Note: the PDK is modified. The flow below ran on IHP SG13G2 with a modified .lib file, in which the cells' delays, pin capacitances and power were randomly rescaled. The results are therefore not those of the original IHP SG13G2. The other PDK files (.lef, .gds, wire RC) are unchanged.

`src/rtl/cte_pkg.sv`:
```
`default_nettype none
// ============================================================================
// cte_pkg : Q8 colour-matrix constants, chroma offset and YUV byte-slot order
// Rev 1.0
// ============================================================================
package cte_pkg;

  localparam int CALC_W = 19;

  localparam logic signed [CALC_W-1:0] C_YR = 19'sd77;
  localparam logic signed [CALC_W-1:0] C_YG = 19'sd150;
  localparam logic signed [CALC_W-1:0] C_YB = 19'sd29;
  localparam logic signed [CALC_W-1:0] C_UR = -19'sd43;
  localparam logic signed [CALC_W-1:0] C_UG = -19'sd85;
  localparam logic signed [CALC_W-1:0] C_UB = 19'sd128;
  localparam logic signed [CALC_W-1:0] C_VR = 19'sd128;
  localparam logic signed [CALC_W-1:0] C_VG = -19'sd107;
  localparam logic signed [CALC_W-1:0] C_VB = -19'sd21;

  localparam logic signed [CALC_W-1:0] CHROMA_OFS = 19'sd128;
  localparam logic signed [CALC_W-1:0] RND_HALF   = 19'sd128;

  typedef enum logic [1:0] {
    SLOT_U  = 2'd0,
    SLOT_Y0 = 2'd1,
    SLOT_V  = 2'd2,
    SLOT_Y1 = 2'd3
  } slot_e;

  function automatic logic [7:0] sat8(input logic signed [CALC_W-1:0] x,
                                      input logic clamp_en);
    logic [7:0] res;
    if (!clamp_en) begin
      res = x[7:0];
    end else if (x < 19'sd0) begin
      res = 8'd0;
    end else if (x > 19'sd255) begin
      res = 8'd255;
    end else begin
      res = x[7:0];
    end
    return res;
  endfunction

  function automatic slot_e slot_next(input slot_e s);
    slot_e n;
    case (s)
      SLOT_U:  n = SLOT_Y0;
      SLOT_Y0: n = SLOT_V;
      SLOT_V:  n = SLOT_Y1;
      default: n = SLOT_U;
    endcase
    return n;
  endfunction

endpackage
`default_nettype wire

```
`src/rtl/rgb2yuv_mat.sv`:
```
`default_nettype none
// ============================================================================
// rgb2yuv_mat : one-cycle registered RGB->YUV matrix with even (Y0/U0/V0)
//               and odd (Y1) result banks selected by pixel phase
// Rev 1.0
// ============================================================================
module rgb2yuv_mat
  import cte_pkg::*;
#(
  parameter bit ROUND_EN = 1'b1,
  parameter bit CLAMP_EN = 1'b1
) (
  input  logic        clk,
  input  logic        reset,
  input  logic        en,
  input  logic        sel_odd,
  input  logic [23:0] rgb,
  output logic [7:0]  y0,
  output logic [7:0]  u0,
  output logic [7:0]  v0,
  output logic [7:0]  y1
);

  logic signed [CALC_W-1:0] r_s, g_s, b_s, rnd;
  logic signed [CALC_W-1:0] sum_y, sum_u, sum_v;
  logic signed [CALC_W-1:0] y_s, u_s, v_s;

  logic [7:0] y0_d, u0_d, v0_d, y1_d;
  logic [7:0] y0_q, u0_q, v0_q, y1_q;

  always_comb begin
    r_s   = $signed({11'd0, rgb[23:16]});
    g_s   = $signed({11'd0, rgb[15:8]});
    b_s   = $signed({11'd0, rgb[7:0]});
    rnd   = ROUND_EN ? RND_HALF : 19'sd0;

    sum_y = C_YR * r_s + C_YG * g_s + C_YB * b_s + rnd;
    sum_u = C_UR * r_s + C_UG * g_s + C_UB * b_s + rnd;
    sum_v = C_VR * r_s + C_VG * g_s + C_VB * b_s + rnd;

    // Arithmetic shift gives floor division for negative chroma sums.
    y_s   = sum_y >>> 8;
    u_s   = (sum_u >>> 8) + CHROMA_OFS;
    v_s   = (sum_v >>> 8) + CHROMA_OFS;
  end

  always_comb begin
    y0_d = y0_q;
    u0_d = u0_q;
    v0_d = v0_q;
    y1_d = y1_q;
    if (en) begin
      if (sel_odd) begin
        y1_d = sat8(y_s, CLAMP_EN);
      end else begin
        y0_d = sat8(y_s, CLAMP_EN);
        u0_d = sat8(u_s, CLAMP_EN);
        v0_d = sat8(v_s, CLAMP_EN);
      end
    end
  end

  always_ff @(posedge clk) begin
    if (!reset) begin
      y0_q <= 8'd0;
      u0_q <= 8'd0;
      v0_q <= 8'd0;
      y1_q <= 8'd0;
    end else begin
      y0_q <= y0_d;
      u0_q <= u0_d;
      v0_q <= v0_d;
      y1_q <= y1_d;
    end
  end

  assign y0 = y0_q;
  assign u0 = u0_q;
  assign v0 = v0_q;
  assign y1 = y1_q;

endmodule
`default_nettype wire

```
`src/rtl/rgb2yuv_stream.sv`:
```
`default_nettype none
// ============================================================================
// rgb2yuv_stream : RGB pixel stream to YUV 4:2:2 byte stream (U0 Y0 V0 Y1)
// Rev 1.0
// ============================================================================
module rgb2yuv_stream
  import cte_pkg::*;
#(
  parameter bit ROUND_EN = 1'b1,
  parameter bit CLAMP_EN = 1'b1
) (
  input  logic        clk,
  input  logic        reset,
  input  logic        in_en,
  input  logic [23:0] rgb_in,
  output logic        busy,
  output logic        out_valid,
  output logic [7:0]  yuv_out
);

  localparam logic [1:0] ST_EVEN     = 2'd0;
  localparam logic [1:0] ST_WAIT_ODD = 2'd1;
  localparam logic [1:0] ST_HOLD1    = 2'd2;
  localparam logic [1:0] ST_HOLD2    = 2'd3;

  logic [1:0]  state_q, state_d;
  logic        busy_q, busy_d;
  logic        accept, odd_accept;

  logic [23:0] pix_q, pix_d;
  logic        cvt_en_q, cvt_en_d;
  logic        cvt_odd_q, cvt_odd_d;

  logic        run_q, run_d;
  slot_e       slot_q, slot_d;
  logic        out_valid_q, out_valid_d;
  logic [7:0]  yuv_q, yuv_d;
  logic [7:0]  slot_byte;

  logic [7:0]  mat_y0, mat_u0, mat_v0, mat_y1;

  assign accept     = in_en && !busy_q;
  assign odd_accept = accept && (state_q == ST_WAIT_ODD);

  // Input FSM: state register
  always_ff @(posedge clk) begin
    if (!reset) begin
      state_q <= ST_EVEN;
      busy_q  <= 1'b0;
    end else begin
      state_q <= state_d;
      busy_q  <= busy_d;
    end
  end

  // Input FSM: next state
  always_comb begin
    state_d = state_q;
    case (state_q)
      ST_EVEN:     if (accept) state_d = ST_WAIT_ODD;
      ST_WAIT_ODD: if (accept) state_d = ST_HOLD1;
      ST_HOLD1:    state_d = ST_HOLD2;
      default:     state_d = ST_EVEN;
    endcase
  end

  // Input FSM: outputs, registered so busy is glitch-free at the port
  always_comb begin
    busy_d = (state_d == ST_HOLD1) || (state_d == ST_HOLD2);
  end

  always_comb begin
    pix_d     = accept ? rgb_in : pix_q;
    cvt_en_d  = accept;
    cvt_odd_d = (state_q == ST_WAIT_ODD);
  end

  always_ff @(posedge clk) begin
    if (!reset) begin
      pix_q     <= 24'd0;
      cvt_en_q  <= 1'b0;
      cvt_odd_q <= 1'b0;
    end else begin
      pix_q     <= pix_d;
      cvt_en_q  <= cvt_en_d;
      cvt_odd_q <= cvt_odd_d;
    end
  end

  rgb2yuv_mat #(
    .ROUND_EN (ROUND_EN),
    .CLAMP_EN (CLAMP_EN)
  ) u_mat (
    .clk     (clk),
    .reset   (reset),
    .en      (cvt_en_q),
    .sel_odd (cvt_odd_q),
    .rgb     (pix_q),
    .y0      (mat_y0),
    .u0      (mat_u0),
    .v0      (mat_v0),
    .y1      (mat_y1)
  );

  always_comb begin
    case (slot_q)
      SLOT_U:  slot_byte = mat_u0;
      SLOT_Y0: slot_byte = mat_y0;
      SLOT_V:  slot_byte = mat_v0;
      default: slot_byte = mat_y1;
    endcase
  end

  // A new odd accept can coincide with the Y1 slot; it restarts at U.
  always_comb begin
    run_d       = run_q;
    slot_d      = slot_q;
    out_valid_d = run_q;
    yuv_d       = run_q ? slot_byte : yuv_q;
    if (odd_accept) begin
      run_d  = 1'b1;
      slot_d = SLOT_U;
    end else if (run_q) begin
      if (slot_q == SLOT_Y1) begin
        run_d = 1'b0;
      end else begin
        slot_d = slot_next(slot_q);
      end
    end
  end

  always_ff @(posedge clk) begin
    if (!reset) begin
      run_q       <= 1'b0;
      slot_q      <= SLOT_U;
      out_valid_q <= 1'b0;
      yuv_q       <= 8'd0;
    end else begin
      run_q       <= run_d;
      slot_q      <= slot_d;
      out_valid_q <= out_valid_d;
      yuv_q       <= yuv_d;
    end
  end

  assign busy      = busy_q;
  assign out_valid = out_valid_q;
  assign yuv_out   = yuv_q;

endmodule
`default_nettype wire

```
`config.mk`:
```
export PLATFORM = ihp-sg13g2
export DESIGN_NAME = rgb2yuv_stream
export DESIGN_NICKNAME = d
export VERILOG_FILES = /design/src/rtl/cte_pkg.sv /design/src/rtl/rgb2yuv_mat.sv /design/src/rtl/rgb2yuv_stream.sv
export SDC_FILE = /design/constraint.sdc
export NUM_CORES = 1
export LEC_CHECK = 0
export ABC_AREA = 1
export BUFFER_PORTS_ARGS = -buffer_cell sg13g2_buf_4
export CAP_MARGIN = 20
export CORE_MARGIN = 20
export CORE_UTILIZATION = 50
export CTS_CLUSTER_DIAMETER = 40
export DETAILED_ROUTE_END_ITERATION = 8
export LIB_FILES = /design/modified/sg13g2_stdcell_typ_1p20V_25C.lib
export PLACE_DENSITY = 0.66
export SLEW_MARGIN = 30
export SYNTH_ARGS = -nofsm -noshare
export SYNTH_HDL_FRONTEND = slang
export SYNTH_HIERARCHICAL = 1
export SYNTH_SLANG_ARGS = --single-unit
export TNS_END_PERCENT = 100
```
`constraint.sdc`:
```
create_clock -name clk -period 4.2 [get_ports clk]
set_clock_uncertainty 0.1 [all_clocks]
set_input_delay 0.84 -clock clk [delete_from_list [all_inputs] [get_ports clk]]
set_output_delay 0.84 -clock clk [all_outputs]
set_load 0.05 [all_outputs]
```
`ihp-sg13g2_excerpts/config.mk`:
```
# Excerpt of ihp-sg13g2/config.mk
# A value set with ?= is a default, which the design's own settings replace.
export DONT_USE_CELLS += \
sg13g2_lgcp_1 \
sg13g2_sighold \
sg13g2_slgcp_1 \
sg13g2_dfrbp_2
export IO_PLACER_V ?= Metal2
export IO_PLACER_H ?= Metal3
export MIN_ROUTING_LAYER    ?= Metal2
export MAX_ROUTING_LAYER    ?= Metal5
```
`ihp-sg13g2_excerpts/tech.lef`:
```
# Excerpt of ihp-sg13g2/lef/sg13g2_tech.lef
LAYER Metal2
  TYPE ROUTING ;
  DIRECTION VERTICAL ;
  PITCH 0.48 ;
  WIDTH 0.20 ;
END Metal2
LAYER Metal3
  TYPE ROUTING ;
  DIRECTION HORIZONTAL ;
  PITCH 0.42 ;
  WIDTH 0.20 ;
END Metal3
LAYER Metal4
  TYPE ROUTING ;
  DIRECTION VERTICAL ;
  PITCH 0.48 ;
  WIDTH 0.20 ;
END Metal4
LAYER Metal5
  TYPE ROUTING ;
  DIRECTION HORIZONTAL ;
  PITCH 0.42 ;
  WIDTH 0.20 ;
END Metal5
# Excerpt of ihp-sg13g2/lef/sg13g2_stdcell.lef
SITE CoreSite
  CLASS CORE ;
  SIZE 0.48 BY 3.78 ;
END CoreSite
```
`ihp-sg13g2_excerpts/setRC.tcl`:
```
# Excerpt of ihp-sg13g2/setRC.tcl
# Resistance in kohm and capacitance in pF, per um of wire. Final timing uses extracted values instead.
set_layer_rc -layer Metal2 -resistance 2.53519E-03 -capacitance 1.69121E-04
set_layer_rc -layer Metal3 -resistance 1.54329E-03 -capacitance 1.82832E-04
set_layer_rc -layer Metal4 -resistance 6.31424E-04 -capacitance 1.66454E-04
set_layer_rc -layer Metal5 -resistance 6.84051E-04 -capacitance 8.57431E-05
set_wire_rc -signal -resistance 2.07259E-03 -capacitance 1.73072E-04
set_wire_rc -clock -resistance 2.48603E-03 -capacitance 1.44812E-04
```
`ihp-sg13g2_excerpts/modified/cells.lib`:
```
/* Modified .lib (not the original IHP SG13G2 values) */
/* Excerpt of the modified library that the flow read. It holds, for a selection of cell families,
   the type with the most instances after synthesis. It also covers part of the worst setup path
   after synthesis. Some of that path's arcs have their delay table, with only the index points near
   the path's slews and loads. Where several tables fit an arc's edges, the slowest sets its delay;
   tables that set no delay on this path are left out. The other tables are samples, cut to their
   first index points. Other cells, attributes and tables are omitted. */
/* /design/modified/sg13g2_stdcell_typ_1p20V_25C.lib (modified) */
library (sg13g2_stdcell_typ_1p20V_25C) {
  delay_model : table_lookup;
  capacitive_load_unit (1,pf);
  leakage_power_unit : "1pW";
  time_unit : "1ns";
  voltage_unit : "1V";
  input_threshold_pct_fall : 50;
  input_threshold_pct_rise : 50;
  nom_voltage : 1.2;
  output_threshold_pct_fall : 50;
  output_threshold_pct_rise : 50;
  slew_lower_threshold_pct_fall : 20;
  slew_lower_threshold_pct_rise : 20;
  slew_upper_threshold_pct_fall : 80;
  slew_upper_threshold_pct_rise : 80;
  power_lut_template (POWER_7x7ds1) {
    variable_1 : input_transition_time;
    variable_2 : total_output_net_capacitance;
  }
  lu_table_template (TIMING_DELAY_7x7ds1) {
    variable_1 : input_net_transition;
    variable_2 : total_output_net_capacitance;
  }
  power_lut_template (passive_POWER_7x1ds1) {
    variable_1 : input_transition_time;
  }
  cell (sg13g2_a21oi_1) {
    area : 9.072;
    cell_leakage_power : 44.646;
    pin (Y) {
      direction : "output";
      function : "!((A1*A2)+B1)";
    }
    pin (A1) {
      direction : "input";
      capacitance : 0.00370712;
      rise_capacitance : 0.00367268;
      fall_capacitance : 0.00374156;
    }
    pin (A2) {
      direction : "input";
      capacitance : 0.00375087;
      rise_capacitance : 0.00380786;
      fall_capacitance : 0.00369389;
    }
    pin (B1) {
      direction : "input";
      capacitance : 0.0035403;
      rise_capacitance : 0.00362702;
      fall_capacitance : 0.00345358;
    }
  }
  cell (sg13g2_a21oi_2) {
    area : 14.5152;
    pin (Y) {
      direction : "output";
      function : "!((A1*A2)+B1)";
      timing () {
        related_pin : "B1";
        timing_sense : negative_unate;
        timing_type : combinational;
        when : "(A1 * !A2)";
        cell_fall (TIMING_DELAY_7x7ds1) {
          index_1 ("0.0186, 0.0966, 0.174");
          index_2 ("0.001, 0.0468");
          values ( \
            "0.0104211, 0.0384331", \
            "0.0205204, 0.0623938", \
            "0.0258928, 0.0802786" \
          );
        }
      }
    }
    pin (A1) {
      direction : "input";
      capacitance : 0.00715004;
      rise_capacitance : 0.00708248;
      fall_capacitance : 0.00721759;
    }
    pin (A2) {
      direction : "input";
      capacitance : 0.00747874;
      rise_capacitance : 0.00759077;
      fall_capacitance : 0.00736672;
    }
    pin (B1) {
      direction : "input";
      capacitance : 0.00693734;
      rise_capacitance : 0.00711143;
      fall_capacitance : 0.00676323;
    }
  }
  cell (sg13g2_and2_1) {
    area : 9.072;
    cell_leakage_power : 57.7962;
    pin (X) {
      direction : "output";
      function : "(A*B)";
      timing () {
        related_pin : "A";
        timing_sense : positive_unate;
        timing_type : combinational;
        cell_rise (TIMING_DELAY_7x7ds1) {
          index_1 ("0.0186, 0.0966, 0.174");
          index_2 ("0.001, 0.0234, 0.039");
          values ( \
            "0.053701, 0.109416, 0.144816", \
            "0.0797746, 0.136278, 0.171616", \
            "0.0968849, 0.154058, 0.189579" \
          );
        }
      }
    }
    pin (A) {
      direction : "input";
      capacitance : 0.00330533;
      rise_capacitance : 0.00330768;
      fall_capacitance : 0.00330296;
    }
    pin (B) {
      direction : "input";
      capacitance : 0.00329696;
      rise_capacitance : 0.00336635;
      fall_capacitance : 0.00322756;
    }
  }
  cell (sg13g2_buf_8) {
    area : 23.5872;
    cell_leakage_power : 297.857;
    pin (X) {
      direction : "output";
      function : "A";
      timing () {
        related_pin : "A";
        timing_sense : positive_unate;
        timing_type : combinational;
        cell_fall (TIMING_DELAY_7x7ds1) {
          index_1 ("0.0186, 0.0966, 0.174");
          index_2 ("0.001, 0.1872");
          values ( \
            "0.0561063, 0.11444", \
            "0.0891762, 0.148586", \
            "0.111194, 0.17253" \
          );
        }
      }
    }
    pin (A) {
      direction : "input";
      capacitance : 0.0107072;
      rise_capacitance : 0.0108861;
      fall_capacitance : 0.0105284;
    }
  }
  cell (sg13g2_dfrbpq_1) {
    area : 48.9888;
    cell_leakage_power : 393.097;
    pin (Q) {
      direction : "output";
      function : "IQ";
      timing () {
        related_pin : "CLK";
        timing_sense : non_unate;
        timing_type : rising_edge;
        cell_fall (TIMING_DELAY_7x7ds1) {
          index_1 ("0.0186, 0.0966, 0.174");
          index_2 ("0.0234, 0.039, 0.0648");
          values ( \
            "0.146383, 0.170612, 0.210601", \
            "0.172797, 0.197122, 0.237091", \
            "0.190475, 0.214773, 0.254729" \
          );
        }
      }
    }
    pin (CLK) {
      direction : "input";
      capacitance : 0.00329592;
      rise_capacitance : 0.00353353;
      fall_capacitance : 0.00301871;
      internal_power () {
        rise_power (passive_POWER_7x1ds1) {
          index_1 ("0.0186, 0.0966, 0.174");
          values ( \
            "0.0109363, 0.0105539, 0.01058" \
          );
        }
      }
    }
    pin (D) {
      direction : "input";
      capacitance : 0.00168935;
      rise_capacitance : 0.00167734;
      fall_capacitance : 0.00170137;
    }
    pin (RESET_B) {
      direction : "input";
      capacitance : 0.00605313;
      rise_capacitance : 0.00606494;
      fall_capacitance : 0.00604327;
    }
    ff (IQ,IQN) {
      clear : "RESET_B'";
      clocked_on : "CLK";
      next_state : "D";
    }
  }
  cell (sg13g2_inv_1) {
    area : 5.4432;
    cell_leakage_power : 48.5125;
    pin (Y) {
      direction : "output";
      function : "!(A)";
      timing () {
        related_pin : "A";
        timing_sense : negative_unate;
        timing_type : combinational;
        cell_rise (TIMING_DELAY_7x7ds1) {
          index_1 ("0.0186, 0.0966, 0.174");
          index_2 ("0.001, 0.0234, 0.039");
          values ( \
            "0.0160405, 0.0662196, 0.0999469", \
            "0.0310701, 0.0993556, 0.134427", \
            "0.0385783, 0.125603, 0.164765" \
          );
        }
      }
    }
    pin (A) {
      direction : "input";
      capacitance : 0.00364166;
      rise_capacitance : 0.00370738;
      fall_capacitance : 0.00357595;
    }
  }
  cell (sg13g2_nand2_1) {
    area : 7.2576;
    cell_leakage_power : 44.6851;
    pin (Y) {
      direction : "output";
      function : "!(A*B)";
    }
    pin (A) {
      direction : "input";
      capacitance : 0.00282821;
      rise_capacitance : 0.00286909;
      fall_capacitance : 0.00278734;
    }
    pin (B) {
      direction : "input";
      capacitance : 0.00291856;
      rise_capacitance : 0.00303411;
      fall_capacitance : 0.002803;
    }
  }
  cell (sg13g2_nand2_2) {
    area : 10.8864;
    pin (Y) {
      direction : "output";
      function : "!(A*B)";
      timing () {
        related_pin : "A";
        timing_sense : negative_unate;
        timing_type : combinational;
        cell_rise (TIMING_DELAY_7x7ds1) {
          index_1 ("0.0186, 0.0966");
          index_2 ("0.001, 0.0468, 0.078");
          values ( \
            "0.0143114, 0.0606852, 0.0910462", \
            "0.0272803, 0.0905464, 0.121961" \
          );
        }
      }
    }
    pin (A) {
      direction : "input";
      capacitance : 0.00547979;
      rise_capacitance : 0.00557054;
      fall_capacitance : 0.00538905;
    }
    pin (B) {
      direction : "input";
      capacitance : 0.00559887;
      rise_capacitance : 0.00583326;
      fall_capacitance : 0.00536447;
    }
  }
  cell (sg13g2_nor2_1) {
    area : 7.2576;
    cell_leakage_power : 49.7541;
    pin (Y) {
      direction : "output";
      function : "!(A+B)";
      internal_power () {
        related_pin : "B";
        rise_power (POWER_7x7ds1) {
          index_1 ("0.0186, 0.0966, 0.174");
          index_2 ("0.001, 0.0234");
          values ( \
            "0.00130969, 0.00155465", \
            "0.00126078, 0.00140614", \
            "0.00135113, 0.00139317" \
          );
        }
      }
    }
    pin (A) {
      direction : "input";
      capacitance : 0.00361841;
      rise_capacitance : 0.00358449;
      fall_capacitance : 0.00365232;
    }
    pin (B) {
      direction : "input";
      capacitance : 0.00347368;
      rise_capacitance : 0.0035614;
      fall_capacitance : 0.00338595;
    }
  }
  cell (sg13g2_nor2b_1) {
    area : 9.072;
    pin (Y) {
      direction : "output";
      function : "!(A+!B_N)";
      timing () {
        related_pin : "A";
        timing_sense : negative_unate;
        timing_type : combinational;
        cell_rise (TIMING_DELAY_7x7ds1) {
          index_1 ("0.0186, 0.0966");
          index_2 ("0.001, 0.0234");
          values ( \
            "0.0194271, 0.0924484", \
            "0.0320398, 0.111848" \
          );
        }
      }
    }
    pin (A) {
      direction : "input";
      capacitance : 0.00347894;
      rise_capacitance : 0.00356688;
      fall_capacitance : 0.003391;
    }
    pin (B_N) {
      direction : "input";
      capacitance : 0.00269646;
      rise_capacitance : 0.00273239;
      fall_capacitance : 0.00266053;
    }
  }
  cell (sg13g2_nor2b_2) {
    area : 12.7008;
    pin (Y) {
      direction : "output";
      function : "!(A+!B_N)";
      timing () {
        related_pin : "A";
        timing_sense : negative_unate;
        timing_type : combinational;
        cell_rise (TIMING_DELAY_7x7ds1) {
          index_1 ("0.0186, 0.0966, 0.174");
          index_2 ("0.001, 0.0468, 0.078");
          values ( \
            "0.016897, 0.0918049, 0.141401", \
            "0.0282179, 0.111234, 0.160906", \
            "0.0339368, 0.129702, 0.180083" \
          );
        }
      }
    }
    pin (A) {
      direction : "input";
      capacitance : 0.00674926;
      rise_capacitance : 0.0069353;
      fall_capacitance : 0.00656324;
    }
    pin (B_N) {
      direction : "input";
      capacitance : 0.00318976;
      rise_capacitance : 0.00324277;
      fall_capacitance : 0.00313674;
    }
  }
  cell (sg13g2_o21ai_1) {
    area : 9.072;
    cell_leakage_power : 82.316;
    pin (Y) {
      direction : "output";
      function : "!((A1+A2)*B1)";
      timing () {
        related_pin : "A1";
        timing_sense : negative_unate;
        timing_type : combinational;
        cell_rise (TIMING_DELAY_7x7ds1) {
          index_1 ("0.0186, 0.0966");
          index_2 ("0.001, 0.0234");
          values ( \
            "0.0380997, 0.127467", \
            "0.0543485, 0.145938" \
          );
        }
      }
    }
    pin (A1) {
      direction : "input";
      capacitance : 0.0043493;
      rise_capacitance : 0.00446879;
      fall_capacitance : 0.00422981;
    }
    pin (A2) {
      direction : "input";
      capacitance : 0.00430937;
      rise_capacitance : 0.00455053;
      fall_capacitance : 0.00406822;
    }
    pin (B1) {
      direction : "input";
      capacitance : 0.00414042;
      rise_capacitance : 0.00425651;
      fall_capacitance : 0.00402434;
    }
  }
  cell (sg13g2_or2_1) {
    area : 9.072;
    cell_leakage_power : 58.5964;
    pin (X) {
      direction : "output";
      function : "(A+B)";
      timing () {
        related_pin : "A";
        timing_sense : positive_unate;
        timing_type : combinational;
        cell_rise (TIMING_DELAY_7x7ds1) {
          index_1 ("0.0186, 0.0966, 0.174");
          index_2 ("0.001, 0.0234, 0.039");
          values ( \
            "0.0332564, 0.0721812, 0.0978067", \
            "0.0551829, 0.0944165, 0.120073", \
            "0.0693232, 0.10907, 0.134702" \
          );
        }
      }
    }
    pin (A) {
      direction : "input";
      capacitance : 0.00325875;
      rise_capacitance : 0.00324628;
      fall_capacitance : 0.00327121;
    }
    pin (B) {
      direction : "input";
      capacitance : 0.0030322;
      rise_capacitance : 0.00310063;
      fall_capacitance : 0.00296376;
    }
  }
  cell (sg13g2_tiehi) {
    area : 7.2576;
    cell_leakage_power : 22.0651;
    pin (L_HI) {
      direction : "output";
      function : "1";
    }
  }
  cell (sg13g2_xnor2_1) {
    area : 14.5152;
    cell_leakage_power : 159.709;
    pin (Y) {
      direction : "output";
      function : "!(A^B)";
      timing () {
        related_pin : "B";
        timing_sense : positive_unate;
        timing_type : combinational;
        when : "A";
        cell_fall (TIMING_DELAY_7x7ds1) {
          index_1 ("0.0186, 0.0966");
          index_2 ("0.001, 0.0234");
          values ( \
            "0.0568325, 0.12892", \
            "0.0821268, 0.156121" \
          );
        }
      }
      internal_power () {
        related_pin : "B";
        rise_power (POWER_7x7ds1) {
          index_1 ("0.0186, 0.0966");
          index_2 ("0.001, 0.0234, 0.039");
          values ( \
            "0.00628418, 0.00625806, 0.00611549", \
            "0.0060178, 0.00614234, 0.00611208" \
          );
        }
      }
    }
    pin (A) {
      direction : "input";
      capacitance : 0.00680237;
      rise_capacitance : 0.00684253;
      fall_capacitance : 0.00676221;
    }
    pin (B) {
      direction : "input";
      capacitance : 0.00615686;
      rise_capacitance : 0.00618263;
      fall_capacitance : 0.00613108;
    }
  }
}
```
Results with the modified .lib:
# Use of the excerpt's cells after synthesis
# synth_cell_usage
cell_type	count	total_area_um2
nor2_1	541	3926.4
inv_1	221	1202.9
a21oi_1	167	1515.0
nand2_1	153	1110.4
xnor2_1	123	1785.4
nor2b_1	107	970.7
o21ai_1	97	880.0
dfrbpq_1	72	3527.2
nor2b_2	58	736.6
nand2_2	39	424.6
buf_8	34	802.0
a21oi_2	26	377.4
and2_1	4	36.3
or2_1	4	36.3
tiehi	2	14.5
other types (22)	498	6094.2
total	2146	23439.8

# Worst setup path after synthesis, arc by arc
# OpenSTA, ideal clock, no wires.
# synth_path_start
path_kind	register -> register
launch_clock_arrival_ns	0.0000
# synth_arcs
cell_type	arc	edge_in_out	in_slew_ns	output_load_pF	cell_delay_ns	t_out_ns
dfrbpq_1	CLK to Q	rise to fall	0.0000	0.0369	0.1610	0.1610
buf_16	A to X	fall to fall	0.0831	0.0512	0.0915	0.2525
nand2_2	A to Y	fall to rise	0.0245	0.0192	0.0343	0.2868
nand2_2	B to Y	rise to fall	0.0376	0.0105	0.0425	0.3293
buf_8	A to X	fall to fall	0.0312	0.0399	0.0737	0.4030
xnor2_1	B to Y	fall to fall	0.0274	0.0034	0.0674	0.4704
nor2_1	B to Y	fall to rise	0.0348	0.0175	0.0768	0.5472
a21oi_2	B1 to Y	rise to fall	0.0886	0.0095	0.0270	0.5742
xnor2_1	B to Y	fall to rise	0.0264	0.0159	0.1099	0.6841
xnor2_1	B to Y	rise to rise	0.1282	0.0068	0.1003	0.7844
nor2_2	B to Y	rise to fall	0.0805	0.0138	0.0330	0.8174
nor3_2	B to Y	fall to rise	0.0222	0.0135	0.0670	0.8844
[12 not listed]	n/a	n/a	n/a	n/a	n/a	n/a
nor2b_2	B_N to Y	fall to fall	0.0185	0.0066	0.0425	1.3658
nor2b_2	A to Y	fall to rise	0.0154	0.0131	0.0362	1.4020
nor2b_2	A to Y	rise to fall	0.0397	0.0066	0.0181	1.4201
nor2b_2	A to Y	fall to rise	0.0161	0.0131	0.0363	1.4564
nor2b_2	A to Y	rise to fall	0.0398	0.0096	0.0204	1.4768
nor2b_1	A to Y	fall to rise	0.0180	0.0036	0.0277	1.5045
nor2b_1	A to Y	rise to fall	0.0268	0.0034	0.0164	1.5209
nor2_1	B to Y	fall to rise	0.0143	0.0069	0.0380	1.5589
nor2b_2	A to Y	rise to fall	0.0412	0.0105	0.0214	1.5804
buf_8	A to X	fall to fall	0.0189	0.0459	0.0703	1.6507
nor2b_2	A to Y	fall to rise	0.0290	0.0069	0.0283	1.6789
nor2b_2	A to Y	rise to fall	0.0265	0.0017	0.0126	1.6915
# synth_path_end
arrival_ns	1.6915
t_required_ns	4.0197
slack_ns	2.3282

Results with the modified .lib:
==> impl_metrics.yaml <==
status:
  status: "finished, violations left"
  failed_checks: "max-fanout violations"
setup_path:
  required_ns: 4.31
  crit_slowest_cell: "dfrbpq_1"
  path_class: "reg -> reg"
  slowest_delay_ns: 0.23
  cp_max_fo: 8
  cp.arrival_ns: 2.63
  critPathBufInv: 6
  cp_top_family: "simple AND/OR/NAND/NOR gates"
  cp_common_cell: "nor2b_2"
  cp-start-kind: "flip-flop"
  cp-end-kind: "flip-flop"
sta:
  finalSetupViolCount: 0
  drv_fanout: 1
  rsz0062_at_grt: "false"
  post-route-period-util_pct: 60.2
  finalHoldViolCount: 0
  worstMarginPinSlew_ns: 0.370
  timing.fmax_ghz: 0.396
  relSlewSlack_pct: 85.2
  min_period_ns: 2.53
  finalMaxSlewViolations: 0
  setup_slack_ns: 1.67
  finalSetupTns_ns: 0
place:
  gp_congestion: 0.493
  dp_slack_ns: 1.70
  io_buffers: 36
  post-dp-hpwl_mm: 42.9
  placed_cell_area_mm2: 0.0235
cts:
  clkTransAtPathRegs_ns: 0.03
  cts_root_buffer: "buf_8"
  cts_buffers: 17
  clkSinkCount: 72
  ctsHtreeMaxLevel: 4
  cts_resized: 0
  ctsHoldBuffers: 0
  postCtsSetupRepairBufs: 0
  cts_buffer_depth: 2
  cts_tree: "done"
  clkLatencyLatePin_ns: 0.29
die:
  die_h_um: 257
  die_w_um: 257
  initial_core_util_pct: 51.3
  io_pins: 37
  dieArea_mm2: 0.0658
  core_area_mm2: 0.0457
  num_rows: 56
  n_tap_cell: 0
route:
  vias: 13256
  drtIter0Drc: 802
  ant_nets: 0
  via_per_inst: 5.81
  drc: 0
  routed_wl_mm: 49.8
  wl_per_cell_um: 21.8
  first_pass_iters: 6
global_route:
  grt_pass1_wl_mm: 77.5
  grt_use_metal3_pct: 15.3
  use_metal2_pct: 25.3
  grt_max_degree: 17
  grtUsagemetal4_pct: 0.146
  antenna_found_initial: 0
  grt_usage_pct: 9.91
  grt_pass1_vias: 12612
  grt-busiest-layer: "Metal2"
  grt-ovfl-total: 0
synthesis:
  ys_ff_latch: 72
  syn_area_mm2: 0.0234
  ys_seq_area_share_pct: 15.0
  postSynthCellCount: 2146
  synthDistinctLibCells: 37
  avgSynthCellArea_um2: 10.9
  yosysWarnings: 4
power:
  combPwrFrac_pct: 65.0
  p_leak_nw: 616
  ir_drop_mv: 4.03
  swShare_pct: 53.1
  power.switching_mw: 2.63
  seqPwrFrac_pct: 21.5
  power_density_mw_per_mm2: 204
  clockPowerShare_pct: 13.5
  p_int_mw: 2.32
cells_and_area:
  diodes: 0
  final_common_cell: "nor2_1"
  mostFrequentLayoutCells: "nor2_1 (541), inv_1 (229), a21oi_1 (167), nand2_1 (153), nor2_2 (135)"
  drive_gt1_share_pct: 19.1
  nets: 2303
  final_cell_area_mm2: 0.0243
  area_delta_synth_final_pct: 3.54
hold_path:
  hold_path_class: "reg -> reg"
job:
  maxCapViolations: 0
==> cells by family (layout without fill, tap and decap cells) <==
| group | Yosys count | after routing | synth area share, % |
|---|---|---|---|
| xor+xnor | 170 | 170 | 10.5 |
| other cells | 2 | 72 | 0.0619 |
| compound gates | 310 | 310 | 12.8 |
| buf+inv | 337 | 403 | 14.0 |
| simple gates | 1255 | 1255 | 47.5 |
| flops | 72 | 72 | 15.0 |
==> final timing paths <==
path / startpoint / endpoint / slack [ns] / cells after the start
setup / recovery: pix_q[9] / u_mat/u0[0] / 1.67 / 34
setup reg to reg: pix_q[9] / u_mat/u0[0] / 1.67 / 34
hold / removal: pix_q[11] / pix_q[11] / 0.09 / 2
hold reg to reg: pix_q[11] / pix_q[11] / 0.09 / 2
==> area by class of cell <==
cell class,instances,area (um^2)
multi-input cells,1735,16600
tie cells,72,523
clock inverters,8,43.5
repair buffers,100,987
fillers,2878,21500
inverters,278,1830
flip-flops and latches,72,3530
clock buffers,17,749
==> routing by layer <==
layer,vias up,wire length (um)
Metal2,5882,26100
Metal3,425,21000
Metal4,10,2680
Metal1,6939,-
Metal5,-,55
==> registers in the layout, indices dropped and copies added, names as in the netlist <==
register and cells:
u_mat/u0 8, cvt_en_q 1, cvt_odd_q 1, state_q 2, u_mat/y1 8, u_mat/v0 8, slot_q 2, out_valid 1
pix_q 24, out_valid_d 1, u_mat/y0 8, yuv_out 8
==> metrics by stage <==
| stage | power (mW) | hold WS [ns] | utilization, % | cells |
|---|---|---|---|---|
| floorplan | 3.68 | 0.0833 | - | 2216 |
| global placement | 4.19 | 0.0885 | 51.3 | 2257 |
| detailed placement | 4.27 | 0.0888 | 51.3 | 2257 |
| CTS | 4.95 | 0.0705 | 53.1 | 2282 |
| global route | 5.36 | 0.0957 | 53.1 | 2282 |
| finish | 4.95 | 0.0914 | 53.1 | 2282 |
==> cells in the mapped netlist (all sizes together) <==
| library cell | instances | area share [%] |
|---|---|---|
| a21o | 6 | 0.33 |
| a21oi | 193 | 8.1 |
| a221oi | 3 | 0.19 |
| a22oi | 11 | 0.51 |
| and2 | 5 | 0.20 |
| buf | 58 | 6.2 |
| dfrbpq | 72 | 15 |
| dlygate4sd2 | 1 | 0.062 |
| inv | 278 | 7.8 |
| nand2 | 192 | 6.5 |
| nand2b | 21 | 0.84 |
| nand3 | 17 | 0.66 |
| nand4 | 1 | 0.046 |
| nor2 | 676 | 23 |
| nor2b | 165 | 7.3 |
| nor3 | 172 | 8.6 |
| o21ai | 97 | 3.8 |
| or2 | 6 | 0.25 |
| tiehi | 2 | 0.062 |
| xnor2 | 123 | 7.6 |
| xor2 | 47 | 2.9 |
==> worst reg2reg max path: cells and delay by family, from the launching register on <==
kind,cells,stage delay (ns)
xor gates and xnor gates,1,0.11
and+or+nand+nor,27,1.43
buffers and inverters,6,0.58
DFF,1,0.23
==> power by group through the flow <==
stage	Sequential (mW)	Combinational [mW]	Clock [mW]
after floorplan	1.06	2.63	0
after global placement	1.07	3.12	0
after detailed placement	1.07	3.19	0
after CTS	1.07	3.20	0.686
after global routing	1.07	3.57	0.713
final	1.07	3.22	0.670
Note: power is estimated with default switching activity, not from simulation.
